The PDK used here is IHP SG13G2 with a modified .lib file: the timing, capacitance and power values were changed, while the .lef, .gds and wire RC files are unchanged. All results below are for the modified .lib, and differ from what the original PDK gives.

$ cat src/rtl/timer_defs_pkg.sv
// Shared constants for the countdown timer: state encodings, BCD digit limits
// and the bcd_time field layout.
package timer_defs_pkg;

  localparam int unsigned DIGIT_W   = 4;
  localparam int unsigned TIME_W    = 16;
  localparam int unsigned CNT_W     = 8;
  localparam int unsigned DIGIT_MAX = 9;
  localparam int unsigned S1_MAX    = 5;

  localparam int unsigned S0_LSB = 0;
  localparam int unsigned S1_LSB = 4;
  localparam int unsigned M0_LSB = 8;
  localparam int unsigned M1_LSB = 12;

  typedef enum logic [1:0] {
    ST_IDLE  = 2'd0,
    ST_RUN   = 2'd1,
    ST_PAUSE = 2'd2,
    ST_ALARM = 2'd3
  } state_e;

  // Field order matches bcd_time: M1 in the top nibble down to S0.
  typedef struct packed {
    logic [DIGIT_W-1:0] m1;
    logic [DIGIT_W-1:0] m0;
    logic [DIGIT_W-1:0] s1;
    logic [DIGIT_W-1:0] s0;
  } mmss_t;

endpackage

$ cat src/rtl/bcd_mmss_step.sv
// Combinational MM:SS BCD arithmetic: minute/second increment with wrap,
// one-second decrement with borrow (saturating at 00:00), and a zero flag.
module bcd_mmss_step
  import timer_defs_pkg::*;
#(
  parameter int unsigned MAX_MIN = 99
) (
  input  mmss_t cur,
  input  logic  inc_min,
  input  logic  inc_sec,
  input  logic  dec,
  output mmss_t nxt,
  output logic  zero
);

  localparam logic [DIGIT_W-1:0] MAX_M1 = DIGIT_W'(MAX_MIN / 10);
  localparam logic [DIGIT_W-1:0] MAX_M0 = DIGIT_W'(MAX_MIN % 10);
  localparam logic [DIGIT_W-1:0] D_TOP  = DIGIT_W'(DIGIT_MAX);
  localparam logic [DIGIT_W-1:0] S1_TOP = DIGIT_W'(S1_MAX);
  localparam logic [DIGIT_W-1:0] ONE    = DIGIT_W'(1);

  always_comb begin
    nxt = cur;
    if (inc_min && inc_sec) begin
      nxt = '0;
    end else begin
      if (inc_min) begin
        if (cur.m1 == MAX_M1 && cur.m0 == MAX_M0) begin
          nxt.m1 = '0;
          nxt.m0 = '0;
        end else if (cur.m0 == D_TOP) begin
          nxt.m0 = '0;
          nxt.m1 = cur.m1 + ONE;
        end else begin
          nxt.m0 = cur.m0 + ONE;
        end
      end
      // Seconds wrap 59 -> 00 without touching minutes.
      if (inc_sec) begin
        if (cur.s1 == S1_TOP && cur.s0 == D_TOP) begin
          nxt.s1 = '0;
          nxt.s0 = '0;
        end else if (cur.s0 == D_TOP) begin
          nxt.s0 = '0;
          nxt.s1 = cur.s1 + ONE;
        end else begin
          nxt.s0 = cur.s0 + ONE;
        end
      end
      if (dec && cur != '0) begin
        if (cur.s0 != '0) begin
          nxt.s0 = cur.s0 - ONE;
        end else begin
          nxt.s0 = D_TOP;
          if (cur.s1 != '0) begin
            nxt.s1 = cur.s1 - ONE;
          end else begin
            nxt.s1 = S1_TOP;
            if (cur.m0 != '0) begin
              nxt.m0 = cur.m0 - ONE;
            end else begin
              nxt.m0 = D_TOP;
              nxt.m1 = cur.m1 - ONE;
            end
          end
        end
      end
    end
  end

  assign zero = (nxt == '0);

endmodule

$ cat src/rtl/timer_controller.sv
// Kitchen-style countdown timer: button-set MM:SS, run/pause on start,
// alarm for ALARM_LEN seconds once the count reaches 00:00.
module timer_controller
  import timer_defs_pkg::*;
#(
  parameter int unsigned ALARM_LEN = 10,
  parameter int unsigned MAX_MIN   = 99
) (
  input  logic              clk,
  input  logic              reset,
  input  logic              tick_1hz,
  input  logic              btn_min,
  input  logic              btn_sec,
  input  logic              btn_start,
  output logic [TIME_W-1:0] bcd_time,
  output logic              alarm,
  output logic              running,
  output logic [1:0]        state_o
);

  localparam logic [CNT_W-1:0] CNT_LAST = CNT_W'(ALARM_LEN - 1);
  localparam logic [CNT_W-1:0] CNT_ONE  = CNT_W'(1);

  state_e           state_q;
  mmss_t            time_q;
  mmss_t            time_nxt;
  logic             time_zero;
  logic             cur_zero;
  logic             btn_any;
  logic             step_inc_min;
  logic             step_inc_sec;
  logic             step_dec;
  logic [CNT_W-1:0] alarm_cnt;
  logic             alarm_q;
  logic             running_q;

  // Edits only apply in IDLE; ticks only count down in RUN.
  assign step_inc_min = (state_q == ST_IDLE) && btn_min;
  assign step_inc_sec = (state_q == ST_IDLE) && btn_sec;
  assign step_dec     = (state_q == ST_RUN) && tick_1hz;
  assign cur_zero     = (time_q == '0);
  assign btn_any      = btn_min || btn_sec || btn_start;

  bcd_mmss_step #(
    .MAX_MIN (MAX_MIN)
  ) u_step (
    .cur     (time_q),
    .inc_min (step_inc_min),
    .inc_sec (step_inc_sec),
    .dec     (step_dec),
    .nxt     (time_nxt),
    .zero    (time_zero)
  );

  always_ff @(posedge clk or posedge reset) begin
    if (reset) begin
      state_q   <= ST_IDLE;
      time_q    <= '0;
      alarm_cnt <= '0;
      alarm_q   <= 1'b0;
      running_q <= 1'b0;
    end else begin
      case (state_q)
        ST_IDLE: begin
          time_q <= time_nxt;
          // A start that lands together with a clear must not launch a zero run.
          if (btn_start && !cur_zero && !time_zero) begin
            state_q   <= ST_RUN;
            running_q <= 1'b1;
          end
        end
        ST_RUN: begin
          time_q <= time_nxt;
          if (tick_1hz && time_zero) begin
            state_q   <= ST_ALARM;
            running_q <= 1'b0;
            alarm_q   <= 1'b1;
            alarm_cnt <= '0;
          end else if (btn_start) begin
            state_q   <= ST_PAUSE;
            running_q <= 1'b0;
          end
        end
        ST_PAUSE: begin
          if (btn_min && btn_sec) begin
            time_q  <= '0;
            state_q <= ST_IDLE;
          end else if (btn_start) begin
            state_q   <= ST_RUN;
            running_q <= 1'b1;
          end
        end
        ST_ALARM: begin
          time_q <= '0;
          if (btn_any) begin
            state_q   <= ST_IDLE;
            alarm_q   <= 1'b0;
            alarm_cnt <= '0;
          end else if (tick_1hz) begin
            if (alarm_cnt == CNT_LAST) begin
              state_q   <= ST_IDLE;
              alarm_q   <= 1'b0;
              alarm_cnt <= '0;
            end else begin
              alarm_cnt <= alarm_cnt + CNT_ONE;
            end
          end
        end
        default: begin
          state_q <= ST_IDLE;
        end
      endcase
    end
  end

  assign bcd_time[M1_LSB +: DIGIT_W] = time_q.m1;
  assign bcd_time[M0_LSB +: DIGIT_W] = time_q.m0;
  assign bcd_time[S1_LSB +: DIGIT_W] = time_q.s1;
  assign bcd_time[S0_LSB +: DIGIT_W] = time_q.s0;
  assign alarm                       = alarm_q;
  assign running                     = running_q;
  assign state_o                     = state_q;

endmodule
$ cat config.mk
export PLATFORM = ihp-sg13g2
export DESIGN_NAME = timer_controller
export DESIGN_NICKNAME = d
export VERILOG_FILES = /design/src/rtl/timer_defs_pkg.sv /design/src/rtl/bcd_mmss_step.sv /design/src/rtl/timer_controller.sv
export SDC_FILE = /design/constraint.sdc
export NUM_CORES = 1
export LEC_CHECK = 0
export BUFFER_PORTS_ARGS = -buffer_cell sg13g2_buf_2
export CAP_MARGIN = 10
export CORE_AREA = 22 22 110 113
export DETAILED_ROUTE_END_ITERATION = 10
export DIE_AREA = 0 0 132 135
export LIB_FILES = /design/modified/sg13g2_stdcell_typ_1p20V_25C.lib
export PLACE_DENSITY = 0.79
export RECOVER_POWER = 50
export SLEW_MARGIN = 20
export SYNTH_ARGS = -nofsm -noshare
export SYNTH_HDL_FRONTEND = slang
export SYNTH_SLANG_ARGS = --single-unit
$ cat constraint.sdc
create_clock -name clk -period 1.9 [get_ports clk]
set_clock_uncertainty 0.05 [all_clocks]
set_input_delay 0.475 -clock clk [delete_from_list [all_inputs] [get_ports clk]]
set_output_delay 0.475 -clock clk [all_outputs]
set_load 0.005 [all_outputs]
$ cat ihp-sg13g2_excerpts/config.mk
# Excerpt of ihp-sg13g2/config.mk
# A value set with ?= is a default, which the design's own settings replace.
export DONT_USE_CELLS += \
sg13g2_lgcp_1 \
sg13g2_sighold \
sg13g2_slgcp_1 \
sg13g2_dfrbp_2
export CORE_MARGIN ?= 17.5
export PLACE_DENSITY ?= 0.65
export MIN_ROUTING_LAYER    ?= Metal2
export MAX_ROUTING_LAYER    ?= Metal5
$ cat ihp-sg13g2_excerpts/tech.lef
# Excerpt of ihp-sg13g2/lef/sg13g2_tech.lef
LAYER Metal2
  TYPE ROUTING ;
  DIRECTION VERTICAL ;
  PITCH 0.48 ;
  WIDTH 0.20 ;
END Metal2
LAYER Metal3
  TYPE ROUTING ;
  DIRECTION HORIZONTAL ;
  PITCH 0.42 ;
  WIDTH 0.20 ;
END Metal3
LAYER Metal4
  TYPE ROUTING ;
  DIRECTION VERTICAL ;
  PITCH 0.48 ;
  WIDTH 0.20 ;
END Metal4
LAYER Metal5
  TYPE ROUTING ;
  DIRECTION HORIZONTAL ;
  PITCH 0.42 ;
  WIDTH 0.20 ;
END Metal5
# Excerpt of ihp-sg13g2/lef/sg13g2_stdcell.lef
SITE CoreSite
  CLASS CORE ;
  SIZE 0.48 BY 3.78 ;
END CoreSite
$ cat ihp-sg13g2_excerpts/setRC.tcl
# Excerpt of ihp-sg13g2/setRC.tcl
# kohm/um and pF/um, for estimates until the routed wires are extracted.
set_layer_rc -layer Metal2 -resistance 2.53519E-03 -capacitance 1.69121E-04
set_layer_rc -layer Metal3 -resistance 1.54329E-03 -capacitance 1.82832E-04
set_layer_rc -layer Metal4 -resistance 6.31424E-04 -capacitance 1.66454E-04
set_layer_rc -layer Metal5 -resistance 6.84051E-04 -capacitance 8.57431E-05
set_wire_rc -signal -resistance 2.07259E-03 -capacitance 1.73072E-04
set_wire_rc -clock -resistance 2.48603E-03 -capacitance 1.44812E-04
$ cat ihp-sg13g2_excerpts/modified/cells.lib
/* modified .lib: these are not the original PDK's values */
/* An excerpt, not the whole library; the values are the modified ones that the flow read. It holds,
   for a selection of cell families, the type with the most instances after synthesis of the first
   run. Some cells of the worst setup path after synthesis of the first run are included. Some of
   that path's arcs have their delay table, with only the index points near the path's slews and
   loads. Where several tables fit an arc's edges, the slowest sets its delay; tables that set no
   delay on this path are left out. Further tables are examples, with their first few index points
   only. Everything else is left out. */
/* /design/modified/sg13g2_stdcell_typ_1p20V_25C.lib (modified) */
library (sg13g2_stdcell_typ_1p20V_25C) {
  delay_model : table_lookup;
  capacitive_load_unit (1,pf);
  leakage_power_unit : "1pW";
  time_unit : "1ns";
  voltage_unit : "1V";
  nom_voltage : 1.2;
  power_lut_template (POWER_7x7ds1) {
    variable_1 : input_transition_time;
    variable_2 : total_output_net_capacitance;
  }
  lu_table_template (TIMING_DELAY_7x7ds1) {
    variable_1 : input_net_transition;
    variable_2 : total_output_net_capacitance;
  }
  power_lut_template (passive_POWER_7x1ds1) {
    variable_1 : input_transition_time;
  }
  cell (sg13g2_a21o_1) {
    area : 12.7008;
    pin (X) {
      direction : "output";
      function : "((A1*A2)+B1)";
      max_capacitance : 0.3;
      timing () {
        related_pin : "A1";
        timing_sense : positive_unate;
        timing_type : combinational;
        when : "!B1";
        cell_fall (TIMING_DELAY_7x7ds1) {
          index_1 ("0.0186, 0.0966");
          index_2 ("0.001, 0.0234, 0.039");
          values ( \
            "0.0699438, 0.118309, 0.145448", \
            "0.0926546, 0.141535, 0.168807" \
          );
        }
      }
    }
    pin (A1) {
      direction : "input";
      capacitance : 0.00328827;
      rise_capacitance : 0.00327908;
      fall_capacitance : 0.00329748;
    }
    pin (A2) {
      direction : "input";
      capacitance : 0.00339688;
      rise_capacitance : 0.00345018;
      fall_capacitance : 0.00334357;
    }
    pin (B1) {
      direction : "input";
      capacitance : 0.00318427;
      rise_capacitance : 0.00326211;
      fall_capacitance : 0.00310645;
    }
  }
  cell (sg13g2_a21oi_1) {
    area : 9.072;
    cell_leakage_power : 83.5682;
    pin (Y) {
      direction : "output";
      function : "!((A1*A2)+B1)";
      max_capacitance : 0.3;
      internal_power () {
        related_pin : "B1";
        rise_power (POWER_7x7ds1) {
          index_1 ("0.0186, 0.0966, 0.174");
          index_2 ("0.001, 0.0234");
          values ( \
            "0.00266778, 0.00320006", \
            "0.00259707, 0.00290401", \
            "0.00278027, 0.00281295" \
          );
        }
      }
    }
    pin (A1) {
      direction : "input";
      capacitance : 0.00364684;
      rise_capacitance : 0.00361296;
      fall_capacitance : 0.00368072;
    }
    pin (A2) {
      direction : "input";
      capacitance : 0.00368988;
      rise_capacitance : 0.00374594;
      fall_capacitance : 0.00363382;
    }
    pin (B1) {
      direction : "input";
      capacitance : 0.00348273;
      rise_capacitance : 0.00356805;
      fall_capacitance : 0.00339743;
    }
  }
  cell (sg13g2_and2_1) {
    area : 9.072;
    cell_leakage_power : 79.8138;
    pin (X) {
      direction : "output";
      function : "(A*B)";
      max_capacitance : 0.3;
    }
    pin (A) {
      direction : "input";
      capacitance : 0.00264426;
      rise_capacitance : 0.00264614;
      fall_capacitance : 0.00264237;
    }
    pin (B) {
      direction : "input";
      capacitance : 0.00263756;
      rise_capacitance : 0.00269308;
      fall_capacitance : 0.00258205;
    }
  }
  cell (sg13g2_and4_2) {
    area : 16.3296;
    pin (X) {
      direction : "output";
      function : "(A*B*C*D)";
      max_capacitance : 0.6;
      timing () {
        related_pin : "C";
        timing_sense : positive_unate;
        timing_type : combinational;
        cell_rise (TIMING_DELAY_7x7ds1) {
          index_1 ("0.0186, 0.0966, 0.174");
          index_2 ("0.001, 0.0468");
          values ( \
            "0.155897, 0.249669", \
            "0.183448, 0.277912", \
            "0.205704, 0.301261" \
          );
        }
      }
    }
    pin (A) {
      direction : "input";
      capacitance : 0.00246862;
      rise_capacitance : 0.00245955;
      fall_capacitance : 0.0024777;
    }
    pin (B) {
      direction : "input";
      capacitance : 0.00259228;
      rise_capacitance : 0.00263299;
      fall_capacitance : 0.00255159;
    }
    pin (C) {
      direction : "input";
      capacitance : 0.00259001;
      rise_capacitance : 0.00264034;
      fall_capacitance : 0.00253967;
    }
    pin (D) {
      direction : "input";
      capacitance : 0.00259698;
      rise_capacitance : 0.00265711;
      fall_capacitance : 0.00253686;
    }
  }
  cell (sg13g2_buf_1) {
    area : 7.2576;
    cell_leakage_power : 83.8409;
    pin (X) {
      direction : "output";
      function : "A";
      max_capacitance : 0.3;
      timing () {
        related_pin : "A";
        timing_sense : positive_unate;
        timing_type : combinational;
        cell_fall (TIMING_DELAY_7x7ds1) {
          index_1 ("0.0186, 0.0966, 0.174");
          index_2 ("0.0234, 0.039");
          values ( \
            "0.0981808, 0.129924", \
            "0.129344, 0.161147", \
            "0.148752, 0.180655" \
          );
        }
      }
    }
    pin (A) {
      direction : "input";
      capacitance : 0.00255763;
      rise_capacitance : 0.00259078;
      fall_capacitance : 0.00252448;
    }
  }
  cell (sg13g2_dfrbpq_1) {
    area : 48.9888;
    cell_leakage_power : 255.258;
    pin (Q) {
      direction : "output";
      function : "IQ";
      max_capacitance : 0.3;
      timing () {
        related_pin : "CLK";
        timing_sense : non_unate;
        timing_type : rising_edge;
        cell_rise (TIMING_DELAY_7x7ds1) {
          index_1 ("0.0186, 0.0966, 0.174");
          index_2 ("0.001, 0.0234");
          values ( \
            "0.12505, 0.177245", \
            "0.155106, 0.207762", \
            "0.175642, 0.2282" \
          );
        }
      }
    }
    pin (CLK) {
      direction : "input";
      capacitance : 0.00379446;
      rise_capacitance : 0.00406801;
      fall_capacitance : 0.00347532;
      internal_power () {
        rise_power (passive_POWER_7x1ds1) {
          index_1 ("0.0186, 0.0966");
          values ( \
            "0.012041, 0.0116199" \
          );
        }
      }
    }
    pin (D) {
      direction : "input";
      capacitance : 0.00194488;
      rise_capacitance : 0.00193106;
      fall_capacitance : 0.00195872;
    }
    pin (RESET_B) {
      direction : "input";
      capacitance : 0.00696872;
      rise_capacitance : 0.00698233;
      fall_capacitance : 0.00695738;
    }
    ff (IQ,IQN) {
      clear : "RESET_B'";
      clocked_on : "CLK";
      next_state : "D";
    }
  }
  cell (sg13g2_inv_1) {
    area : 5.4432;
    cell_leakage_power : 47.2524;
    pin (Y) {
      direction : "output";
      function : "!(A)";
      max_capacitance : 0.3;
      timing () {
        related_pin : "A";
        timing_sense : negative_unate;
        timing_type : combinational;
        cell_rise (TIMING_DELAY_7x7ds1) {
          index_1 ("0.0186, 0.0966");
          index_2 ("0.001, 0.0234");
          values ( \
            "0.0164518, 0.0679175", \
            "0.0318667, 0.101903" \
          );
        }
      }
    }
    pin (A) {
      direction : "input";
      capacitance : 0.0029248;
      rise_capacitance : 0.00297758;
      fall_capacitance : 0.00287202;
    }
  }
  cell (sg13g2_mux2_1) {
    area : 18.144;
    cell_leakage_power : 110.853;
    pin (X) {
      direction : "output";
      function : "(!S*A0)+(S*A1)";
      max_capacitance : 0.3;
      timing () {
        related_pin : "A0";
        timing_sense : positive_unate;
        timing_type : combinational;
        cell_rise (TIMING_DELAY_7x7ds1) {
          index_1 ("0.0186, 0.0966, 0.174");
          index_2 ("0.001, 0.0234, 0.039");
          values ( \
            "0.0793178, 0.150218, 0.194784", \
            "0.114972, 0.186207, 0.23087", \
            "0.139235, 0.211366, 0.256173" \
          );
        }
      }
    }
    pin (A0) {
      direction : "input";
      capacitance : 0.00280836;
      rise_capacitance : 0.00285124;
      fall_capacitance : 0.00276546;
    }
    pin (A1) {
      direction : "input";
      capacitance : 0.00291346;
      rise_capacitance : 0.00295617;
      fall_capacitance : 0.00287074;
    }
    pin (S) {
      direction : "input";
      capacitance : 0.00510081;
      rise_capacitance : 0.00514756;
      fall_capacitance : 0.00505407;
    }
  }
  cell (sg13g2_nand2_1) {
    area : 7.2576;
    cell_leakage_power : 67.4338;
    pin (Y) {
      direction : "output";
      function : "!(A*B)";
      max_capacitance : 0.3;
    }
    pin (A) {
      direction : "input";
      capacitance : 0.00375171;
      rise_capacitance : 0.00380593;
      fall_capacitance : 0.00369749;
    }
    pin (B) {
      direction : "input";
      capacitance : 0.00387156;
      rise_capacitance : 0.00402484;
      fall_capacitance : 0.00371826;
    }
  }
  cell (sg13g2_nand2_2) {
    area : 10.8864;
    pin (Y) {
      direction : "output";
      function : "!(A*B)";
      max_capacitance : 0.6;
      timing () {
        related_pin : "B";
        timing_sense : negative_unate;
        timing_type : combinational;
        cell_fall (TIMING_DELAY_7x7ds1) {
          index_1 ("0.0186, 0.0966");
          index_2 ("0.001, 0.0468, 0.078");
          values ( \
            "0.0271672, 0.10788, 0.161738", \
            "0.046458, 0.137824, 0.192262" \
          );
        }
      }
    }
    pin (A) {
      direction : "input";
      capacitance : 0.00726911;
      rise_capacitance : 0.00738949;
      fall_capacitance : 0.00714874;
    }
    pin (B) {
      direction : "input";
      capacitance : 0.00742707;
      rise_capacitance : 0.007738;
      fall_capacitance : 0.00711613;
    }
  }
  cell (sg13g2_nand3b_1) {
    area : 12.7008;
    pin (Y) {
      direction : "output";
      function : "!(!A_N*B*C)";
      max_capacitance : 0.3;
      timing () {
        related_pin : "B";
        timing_sense : negative_unate;
        timing_type : combinational;
        cell_fall (TIMING_DELAY_7x7ds1) {
          index_1 ("0.0186, 0.0966");
          index_2 ("0.001, 0.0234, 0.039");
          values ( \
            "0.0455475, 0.15586, 0.231453", \
            "0.0656326, 0.183011, 0.258979" \
          );
        }
      }
    }
    pin (A_N) {
      direction : "input";
      capacitance : 0.00288933;
      rise_capacitance : 0.00292828;
      fall_capacitance : 0.00285037;
    }
    pin (B) {
      direction : "input";
      capacitance : 0.00386502;
      rise_capacitance : 0.00400243;
      fall_capacitance : 0.00372759;
    }
    pin (C) {
      direction : "input";
      capacitance : 0.00388679;
      rise_capacitance : 0.0040445;
      fall_capacitance : 0.00372909;
    }
  }
  cell (sg13g2_nor2_1) {
    area : 7.2576;
    cell_leakage_power : 68.8265;
    pin (Y) {
      direction : "output";
      function : "!(A+B)";
      max_capacitance : 0.3;
    }
    pin (A) {
      direction : "input";
      capacitance : 0.00337515;
      rise_capacitance : 0.00334352;
      fall_capacitance : 0.00340679;
    }
    pin (B) {
      direction : "input";
      capacitance : 0.00324016;
      rise_capacitance : 0.00332197;
      fall_capacitance : 0.00315833;
    }
  }
  cell (sg13g2_nor4_1) {
    area : 10.8864;
    pin (Y) {
      direction : "output";
      function : "!(A+B+C+D)";
      max_capacitance : 0.3;
      timing () {
        related_pin : "B";
        timing_sense : negative_unate;
        timing_type : combinational;
        cell_rise (TIMING_DELAY_7x7ds1) {
          index_1 ("0.0186, 0.0966, 0.174");
          index_2 ("0.001, 0.0234, 0.039");
          values ( \
            "0.103205, 0.351369, 0.521784", \
            "0.126513, 0.37582, 0.546792", \
            "0.142099, 0.395353, 0.566683" \
          );
        }
      }
    }
    pin (A) {
      direction : "input";
      capacitance : 0.00331529;
      rise_capacitance : 0.00327716;
      fall_capacitance : 0.00335341;
    }
    pin (B) {
      direction : "input";
      capacitance : 0.00333333;
      rise_capacitance : 0.0033232;
      fall_capacitance : 0.00334345;
    }
    pin (C) {
      direction : "input";
      capacitance : 0.00329929;
      rise_capacitance : 0.00331465;
      fall_capacitance : 0.00328391;
    }
    pin (D) {
      direction : "input";
      capacitance : 0.00314417;
      rise_capacitance : 0.00324615;
      fall_capacitance : 0.00304221;
    }
  }
  cell (sg13g2_o21ai_1) {
    area : 9.072;
    cell_leakage_power : 73.4512;
    pin (Y) {
      direction : "output";
      function : "!((A1+A2)*B1)";
      max_capacitance : 0.3;
      timing () {
        related_pin : "A1";
        timing_sense : negative_unate;
        timing_type : combinational;
        cell_rise (TIMING_DELAY_7x7ds1) {
          index_1 ("0.0186, 0.0966");
          index_2 ("0.001, 0.0234, 0.039");
          values ( \
            "0.0421101, 0.140885, 0.20852", \
            "0.0600694, 0.1613, 0.229113" \
          );
        }
      }
      internal_power () {
        related_pin : "B1";
        rise_power (POWER_7x7ds1) {
          index_1 ("0.0186, 0.0966");
          index_2 ("0.001, 0.0234, 0.039");
          values ( \
            "0.00132913, 0.00173218, 0.0017262", \
            "0.00120876, 0.00154695, 0.00157753" \
          );
        }
      }
    }
    pin (A1) {
      direction : "input";
      capacitance : 0.00364127;
      rise_capacitance : 0.00374131;
      fall_capacitance : 0.00354123;
    }
    pin (A2) {
      direction : "input";
      capacitance : 0.00360785;
      rise_capacitance : 0.00380974;
      fall_capacitance : 0.00340595;
    }
    pin (B1) {
      direction : "input";
      capacitance : 0.0034664;
      rise_capacitance : 0.00356359;
      fall_capacitance : 0.00336921;
    }
  }
  cell (sg13g2_or4_1) {
    area : 14.5152;
    cell_leakage_power : 58.3312;
    pin (X) {
      direction : "output";
      function : "(A+B+C+D)";
      max_capacitance : 0.3;
      timing () {
        related_pin : "C";
        timing_sense : positive_unate;
        timing_type : combinational;
        cell_fall (TIMING_DELAY_7x7ds1) {
          index_1 ("0.0966, 0.174, 0.3294");
          index_2 ("0.001, 0.0234, 0.039");
          values ( \
            "0.12855, 0.187026, 0.214915", \
            "0.142865, 0.201913, 0.229836", \
            "0.165643, 0.226688, 0.255058" \
          );
        }
      }
    }
    pin (A) {
      direction : "input";
      capacitance : 0.00253609;
      rise_capacitance : 0.002549;
      fall_capacitance : 0.00252319;
    }
    pin (B) {
      direction : "input";
      capacitance : 0.00244721;
      rise_capacitance : 0.00248161;
      fall_capacitance : 0.00241282;
    }
    pin (C) {
      direction : "input";
      capacitance : 0.0024151;
      rise_capacitance : 0.00246506;
      fall_capacitance : 0.00236515;
    }
    pin (D) {
      direction : "input";
      capacitance : 0.00233464;
      rise_capacitance : 0.00243684;
      fall_capacitance : 0.00223245;
    }
  }
  cell (sg13g2_xnor2_1) {
    area : 14.5152;
    cell_leakage_power : 153.866;
    pin (Y) {
      direction : "output";
      function : "!(A^B)";
      max_capacitance : 0.3;
      timing () {
        related_pin : "A";
        timing_sense : non_unate;
        timing_type : combinational;
        cell_rise (TIMING_DELAY_7x7ds1) {
          index_1 ("0.0186, 0.0966, 0.174");
          index_2 ("0.001, 0.0234, 0.039");
          values ( \
            "0.0320937, 0.109985, 0.163045", \
            "0.0483433, 0.128964, 0.182239", \
            "0.0584378, 0.145357, 0.199091" \
          );
        }
      }
    }
    pin (A) {
      direction : "input";
      capacitance : 0.00680237;
      rise_capacitance : 0.00684253;
      fall_capacitance : 0.00676221;
    }
    pin (B) {
      direction : "input";
      capacitance : 0.00615686;
      rise_capacitance : 0.00618263;
      fall_capacitance : 0.00613108;
    }
  }
}
Results with the modified .lib:
# == Cells and area after synthesis of the first run, for the excerpt's cell types ==
# synth_cell_usage
cell_type,count,total_area_um2
o21ai_1,33,299.4
dfrbpq_1,28,1371.7
nand2_1,26,188.7
nor2_1,24,174.2
a21oi_1,22,199.6
inv_1,21,114.3
a21o_1,18,228.6
nor4_1,13,141.5
buf_1,13,94.3
and2_1,10,90.7
or4_1,9,130.6
nand3b_1,6,76.2
xnor2_1,4,58.1
mux2_1,1,18.1
and4_2,1,16.3
nand2_2,1,10.9
types not in the excerpt (19),112,1266.2
total,342,4479.5

# == Slew, load and delay along the worst setup path after synthesis of the first run ==
# No wires, ideal clock.
# synth_launch
path_kind,input to register
input_arrival_ns,0.4750
# synth_arcs
cell_type,pins,edge_in_out,in_slew_ns,fanout,load_cap_pF,arc_delay_ns,out_arrival_ns
nand3b_1,B -> Y,rise -> fall,0.0000,2,0.0090,0.0795,0.5545
buf_1,A -> X,fall -> fall,0.0832,10,0.0325,0.1425,0.6970
or4_1,C -> X,fall -> fall,0.0976,1,0.0036,0.1356,0.8326
a21oi_1,A2 -> Y,fall -> rise,0.0297,2,0.0066,0.0701,0.9028
nor4_1,B -> Y,rise -> fall,0.0724,1,0.0033,0.0552,0.9579
nor4_1,B -> Y,fall -> rise,0.0511,1,0.0026,0.1311,1.0891
and4_2,C -> X,rise -> rise,0.1052,3,0.0148,0.2144,1.3035
nand2_2,B -> Y,rise -> fall,0.0622,5,0.0200,0.0739,1.3774
a21o_1,A1 -> X,fall -> fall,0.0594,4,0.0138,0.1096,1.4870
a21o_1,A2 -> X,fall -> fall,0.0449,1,0.0020,0.0865,1.5735
# synth_capture
arrival_time_ns,1.5735
required_time_ns,1.7562
path_slack_ns,0.1827

Results with the modified .lib:
==> out/qor.txt, run 1 <==
WL/cell: 23.8 um
global routing usage on Metal2: 18.0%
drt total wl: 9500 um
Metal4 Use GR: 0.188%
Power Internal: 0.00175 W
Syn Nets: 348
# IOs: 26
drt pass-1 iters: 4
Vias/cell: 6.77
Final period util: 94.4%
cts hold-fix bufs: 0
Worst R2R Path Depth: 9
DR vias: 2702
clock root buffer: buf_4
grt total ovfl: 0
synthesis-to-layout area growth: 9.40%
DRC: 0
Well Taps: 0
Bufs and invs on worst path: 0
Core Box Area: 7640 um2
Psw: 0.00112 W
Nets: 407
initial antenna violation count: 0
pin count of the biggest net entering global routing: 9
Final Max Slew Viols: 0
Metal3 GRT Util: 12.0%
slowest cell on the critical path: nor2_1
commonest cells in the netlist: 33 x o21ai_1, 28 x dfrbpq_1, 26 x nand2_1
Flop pwr share: 42.0%
most used routing layer: Metal2
CP top delay family: simple AND/OR/NAND/NOR gates
hold depth: 2
reg-to-reg startpoint: state_o[0]
Max-Cap Viols: 0
RR Endpoint: alarm_cnt[2]
Avg Synthesized Cell Area: 13.1 um2
Yosys warning count: 1
Hold Slack: 0.176 ns
clk buf depth: 2
CP max FO: 8
power per cell area: 586 nW/um2
first-pass GRT wire length: 15500 um
cts repair resizes: 0
Max Fclk: 558 MHz
Die Ht: 135 um
Worst EP arrival: 1.84 ns
hold endpoint: alarm
gr usage total: 7.35%
routability cong.: 0.500
Gate Count Post-Synth: 342
total negative setup slack: 0 ns
Critical Path End Type: register
most common cell in the synthesized netlist: o21ai_1
Seq cells post-synth: 28
CP Cell Sequence: nor2_1, and4_1, and4_1, nor4_1, nor4_1, and4_2, nand2_2, a21o_1, a21o_1
Buffers on Ports: 25
Std-Cell Rows: 23
combinational power share: 48.3%
Final Hold Vio Count: 0
post-synth cell types: 35
Worst Setup Path Type: register to register
unrepaired setup endpoints after global routing: false
Main synth FF type: dfrbpq_1
number of buffers created by CTS: 5
Yosys top cell area share: 30.6%
hold path startpoint: alarm
Clk network pwr share: 9.8%
Startpoint Class: register
vias in the first global route: 2644
Synth area leaders: dfrbpq_1 31%, o21ai_1 6.7%, a21o_1 5.1%
clock transition at the registers of the reported paths: 0.05 ns
Antenna diodes: 0
R2R Setup Slk: 0.11 ns
Seq/Total Area, Yosys: 30.6%
share of cells above drive strength 1: 8.77%
Least-Margin Pin Slew: 0.303 ns
Hold Path Class: register to register
fin util: 64.2%
CP required: 1.95 ns
final setup violation count: 0
Final min period: 1.79 ns
Switching Share: 39.0%
Die Area: 17800 um2
initial core utilization: 58.7%
VDD IR max: 6500 uV
status: complete, no violations
Die X-Extent: 132 um
post-CTS setup repair buffer count: 0
Post-DP HPWL: 7580 um
worst skew pair latency: 0.19 ns
initial DRC count: 145
Leak: 97.2 nW
CTS Sinks: 28
Final ANT Viol Nets: 0
Yosys top cell by area: dfrbpq_1
max-fanout violation count: 0
H-tree depth: 2
Cell Area, Synth: 4480 um2
CTS tree: built
Largest stage delay, worst path: 0.27 ns
Rel. slew slack: 87.9%
## cell families after synthesis
| group | Yosys count | share of synthesized area [%] |
|---|---|---|
| and+or+nand+nor | 170 | 37.2 |
| muxes | 1 | 0.405 |
| AOI/OAI and AO/OA | 92 | 21.9 |
| DFF | 28 | 30.6 |
| xor gates and xnor gates | 6 | 1.94 |
| buffers and inverters | 45 | 7.90 |
## cell type report
type | count | area [um2]
multi-input cells | 269 | 2750
repair buffers | 76 | 588
fillers | 408 | 2740
inverters | 21 | 114
clock buffers | 5 | 72.6
flip-flops and latches | 28 | 1370
## routing by layer
layer	vias up	routed length, um
Metal5	-	9
Metal4	4	319
Metal3	82	4410
Metal2	1251	4760
Metal1	1365	-
## state kept, by name (all words and copies together) (netlist names)
signal / cells
bcd_time: 16
alarm_cnt: 8
state_o: 2
running: 1
alarm: 1
## per-stage QoR
stage | instance area [um2] | setup WS [ns] | power (W) | instances
floorplan | 4480 | 0.183 | 0.00226 | 342
global placement | 4840 | 0.00501 | 0.00257 | 394
detailed placement | 4840 | -0.0280 | 0.00259 | 394
CTS | 4920 | 0.167 | 0.00288 | 399
global route | 4900 | 0.0488 | 0.00305 | 399
finish | 4900 | 0.107 | 0.00287 | 399
## how the worst max path moves through the flow
| stage | start | end | cells after the start |
|---|---|---|---|
| 3_3_place_gp | tick_1hz | alarm_cnt[7] | 11 |
| 6_report | state_o[0] | alarm_cnt[2] | 9 |
| 3_5_place_dp | tick_1hz | alarm_cnt[2] | 11 |
| 2_1_floorplan | tick_1hz | alarm_cnt[2] | 10 |
| 4_1_cts | state_o[0] | alarm_cnt[2] | 9 |
| 5_1_grt | state_o[0] | alarm_cnt[7] | 9 |
## power groups by stage
stage / sequential, W / combinational (W) / clock [W]
final: 0.00121 / 0.00139 / 0.000281
after detailed placement: 0.00122 / 0.00137 / 0
after CTS: 0.00121 / 0.00138 / 0.000289
after global routing: 0.00122 / 0.00152 / 0.000307
after floorplan: 0.00116 / 0.00110 / 0
after global placement: 0.00121 / 0.00136 / 0
## worst min-delay path: stages, from the launching register on
cell	delay [ns]
dfrbpq_1	0.15
nand2_1	0.03
o21ai_1	0.03
## cells in the final DEF (no fill, tap or decap), types with 5 or more instances in the layout
cell type / n
nor3_1: 17
and2_1: 10
nor4_1: 13
or4_1: 9
and4_1: 6
buf_4: 5
nand2b_1: 13
buf_1: 56
nor2b_1: 9
a221oi_1: 12
a21o_1: 18
inv_1: 21
or2_1: 8
dfrbpq_1: 28
nand2_1: 26
buf_2: 20
nand3b_1: 6
o21ai_1: 33
nand3_1: 12
a21oi_1: 22
a22oi_1: 6
nor2_1: 24
Note: power is estimated with default switching activity, not from simulation.
==> inputs of run 2 (changes only) <==
- CORE_AREA: 22 22 110 113 -> 20 20 108 111
- DIE_AREA: 0 0 132 135 -> 0 0 128 131
Results with the modified .lib:
==> run 2 against run 1 <==
Effect of this change:
- routed wire length fell by 4.2%
- global-route usage is 0.052 points higher
- clock power fell by 4%
- register-to-register slack better by 0.06 ns
- first-iteration DRC count up 34%
- cell count shrank 1.8%
- critical path type is now primary input to register
- critical endpoint is now alarm_cnt[4]
- utilization is 0.40 points lower
==> out/qor.txt, run 2 (same netlist as run 1, synthesis figures left out) <==
Buffers on Ports: 25 (unchanged)
grt total ovfl: 0 (unchanged)
Die Area: 16800 um2 (-5.9%)
DR vias: 2657 (-1.7%)
post-CTS setup repair buffer count: 0 (unchanged)
Leak: 95.0 nW (-2.3%)
DRC: 0 (unchanged)
DP Area: 4820 um2 (-0.60%)
Die Ht: 131 um (-3.0%)
Post-DP HPWL: 7290 um (-3.8%)
H-tree depth: 2 (unchanged)
number of buffers created by CTS: 5 (unchanged)
power per cell area: 586 nW/um2 (about the same)
Critical Path End Type: register
CP Cell Sequence: buf_2, nand3b_1, buf_1, or4_1, o21ai_1, nand4_1, a221oi_1, and4_2, nand2_2, buf_1, a21oi_2, o21ai_1
share of cells above drive strength 1: 8.93% (+0.16 points)
Hold Path Class: register to register
Fill cells: 448 (+9.8%)
first-pass GRT wire length: 14800 um (-4.9%)
Startpoint Class: primary input
status: complete, no violations
worst skew pair latency: 0.18 ns (about the same)
drt total wl: 9090 um (-4.2%)
VDD IR max: 8800 uV (+35%)
Largest stage delay, worst path: 0.22 ns (-0.05 ns)
routability cong.: 0.481 (-3.7%)
clk buf depth: 2 (unchanged)
cts hold-fix bufs: 0 (unchanged)
Vias/cell: 6.78 (about the same)
clock transition at the registers of the reported paths: 0.05 ns (about the same)
Final ANT Viol Nets: 0 (unchanged)
CP required: 1.94 ns (about the same)
Final Max Slew Viols: 0 (unchanged)
most frequent cells in the layout: 49 x buf_1, 33 x o21ai_1, 28 x dfrbpq_1
max-fanout violation count: 0 (unchanged)
Nets: 400 (-1.7%)
pin count of the biggest net entering global routing: 9 (unchanged)
post-route cell area: 4870 um2 (-0.63%)
Max-Cap Viols: 0 (unchanged)
Std-Cell Rows: 23 (unchanged)
Final min period: 1.76 ns (-0.0329 ns)
Core Box Area: 7640 um2 (unchanged)
Final Hold Vio Count: 0 (unchanged)
gr usage total: 7.40% (+0.052 points)
Least-Margin Pin Slew: 0.301 ns (-0.00197 ns)
PnR Total Power: 0.00285 W (-0.67%)
WL/cell: 23.2 um (-2.5%)
CTS tree: built
commonest non-fill, non-tap cell in the layout: buf_1
Worst EP arrival: 1.80 ns (-0.04 ns)
initial core utilization: 58.7% (unchanged)
CTS Sinks: 28 (unchanged)
Max Fclk: 568 MHz (+1.9%)
number of flip-flops under the largest register name: 16 (unchanged)
final setup violation count: 0 (unchanged)
total negative setup slack: 0 ns (unchanged)
drt pass-1 iters: 4 (unchanged)
Worst Setup Path Type: primary input to register
clock root buffer: buf_4
slowest cell on the critical path: and4_2
Rel. slew slack: 88.0% (about the same)
Well Taps: 0 (unchanged)
# IOs: 26 (unchanged)
dpl ws: -0.0373 ns (-0.00932 ns)
synthesis-to-layout area growth: 8.71%
Final period util: 92.7% (-1.7 points)
unrepaired setup endpoints after global routing: false
Antenna diodes: 0 (unchanged)
initial antenna violation count: 0 (unchanged)
cts repair resizes: 0 (unchanged)
fin worst setup slack: 0.139 ns (+0.0329 ns)
initial DRC count: 195 (+34%)
CP max FO: 5 (-3)
vias in the first global route: 2548 (-3.6%)
Die X-Extent: 128 um (-3.0%)
==> run 2: cell count changes in the layout (fill, tap and decap cells not counted) <==
cell and change:
buf_1 -7, buf_4 +1, buf_2 -2, buf_8 +1
==> run 2: per-layer routing <==
layer	up-vias	global-route usage [%]	routed length, um
Metal4	5	0.246	618
Metal3	97	12.5	4210
Metal2	1198	17.4	4220
Metal5	-	0	38
Metal1	1357	-	-
==> run 2: report_power, final <==
group / internal (W) / switching (W) / total (W)
Sequential: 0.00108 / 0.000119 / 0.00120
Clock: 0.000126 / 0.000145 / 0.000271
Combinational: 0.000550 / 0.000828 / 0.00138
==> run 2: critical path: cells and delay by family <==
kind | cells | cell delay (ns)
buf+inv | 3 | 0.27
compound gates | 4 | 0.33
simple gates | 5 | 0.72
==> run 2: area by class of cell <==
class                           count  area (um2)  share of cell area [%]
Timing Repair Buffer               69         557                    11.4
Clock buffer                        5        72.6                    1.49
Sequential cell                    28        1370                    28.2
Inverter                           21         114                    2.35
Multi-Input combinational cell    269        2750                    56.6
==> run 2: through the flow <==
stage / util [%] / hold slack [ns] / cells
2_1_floorplan: - / 0.151 / 342
3_3_place_gp: 63.1 / 0.163 / 387
3_5_place_dp: 63.1 / 0.169 / 387
4_1_cts: 64.0 / 0.181 / 392
5_1_grt: 63.8 / 0.193 / 392
6_report: 63.8 / 0.178 / 392
==> run 2: worst paths after layout <==
kind                                   from            to  slack (ns)  depth (start not counted)
worst max register to register  bcd_time[0]  alarm_cnt[4]        0.17                         11
worst min-delay path                  alarm         alarm        0.18                          2
worst max-delay path               tick_1hz  alarm_cnt[4]        0.14                         12
min in group asynchronous             reset  alarm_cnt[3]        0.53                          2
max in group asynchronous             reset   bcd_time[7]        0.96                          3
worst min register to register        alarm         alarm        0.18                          2
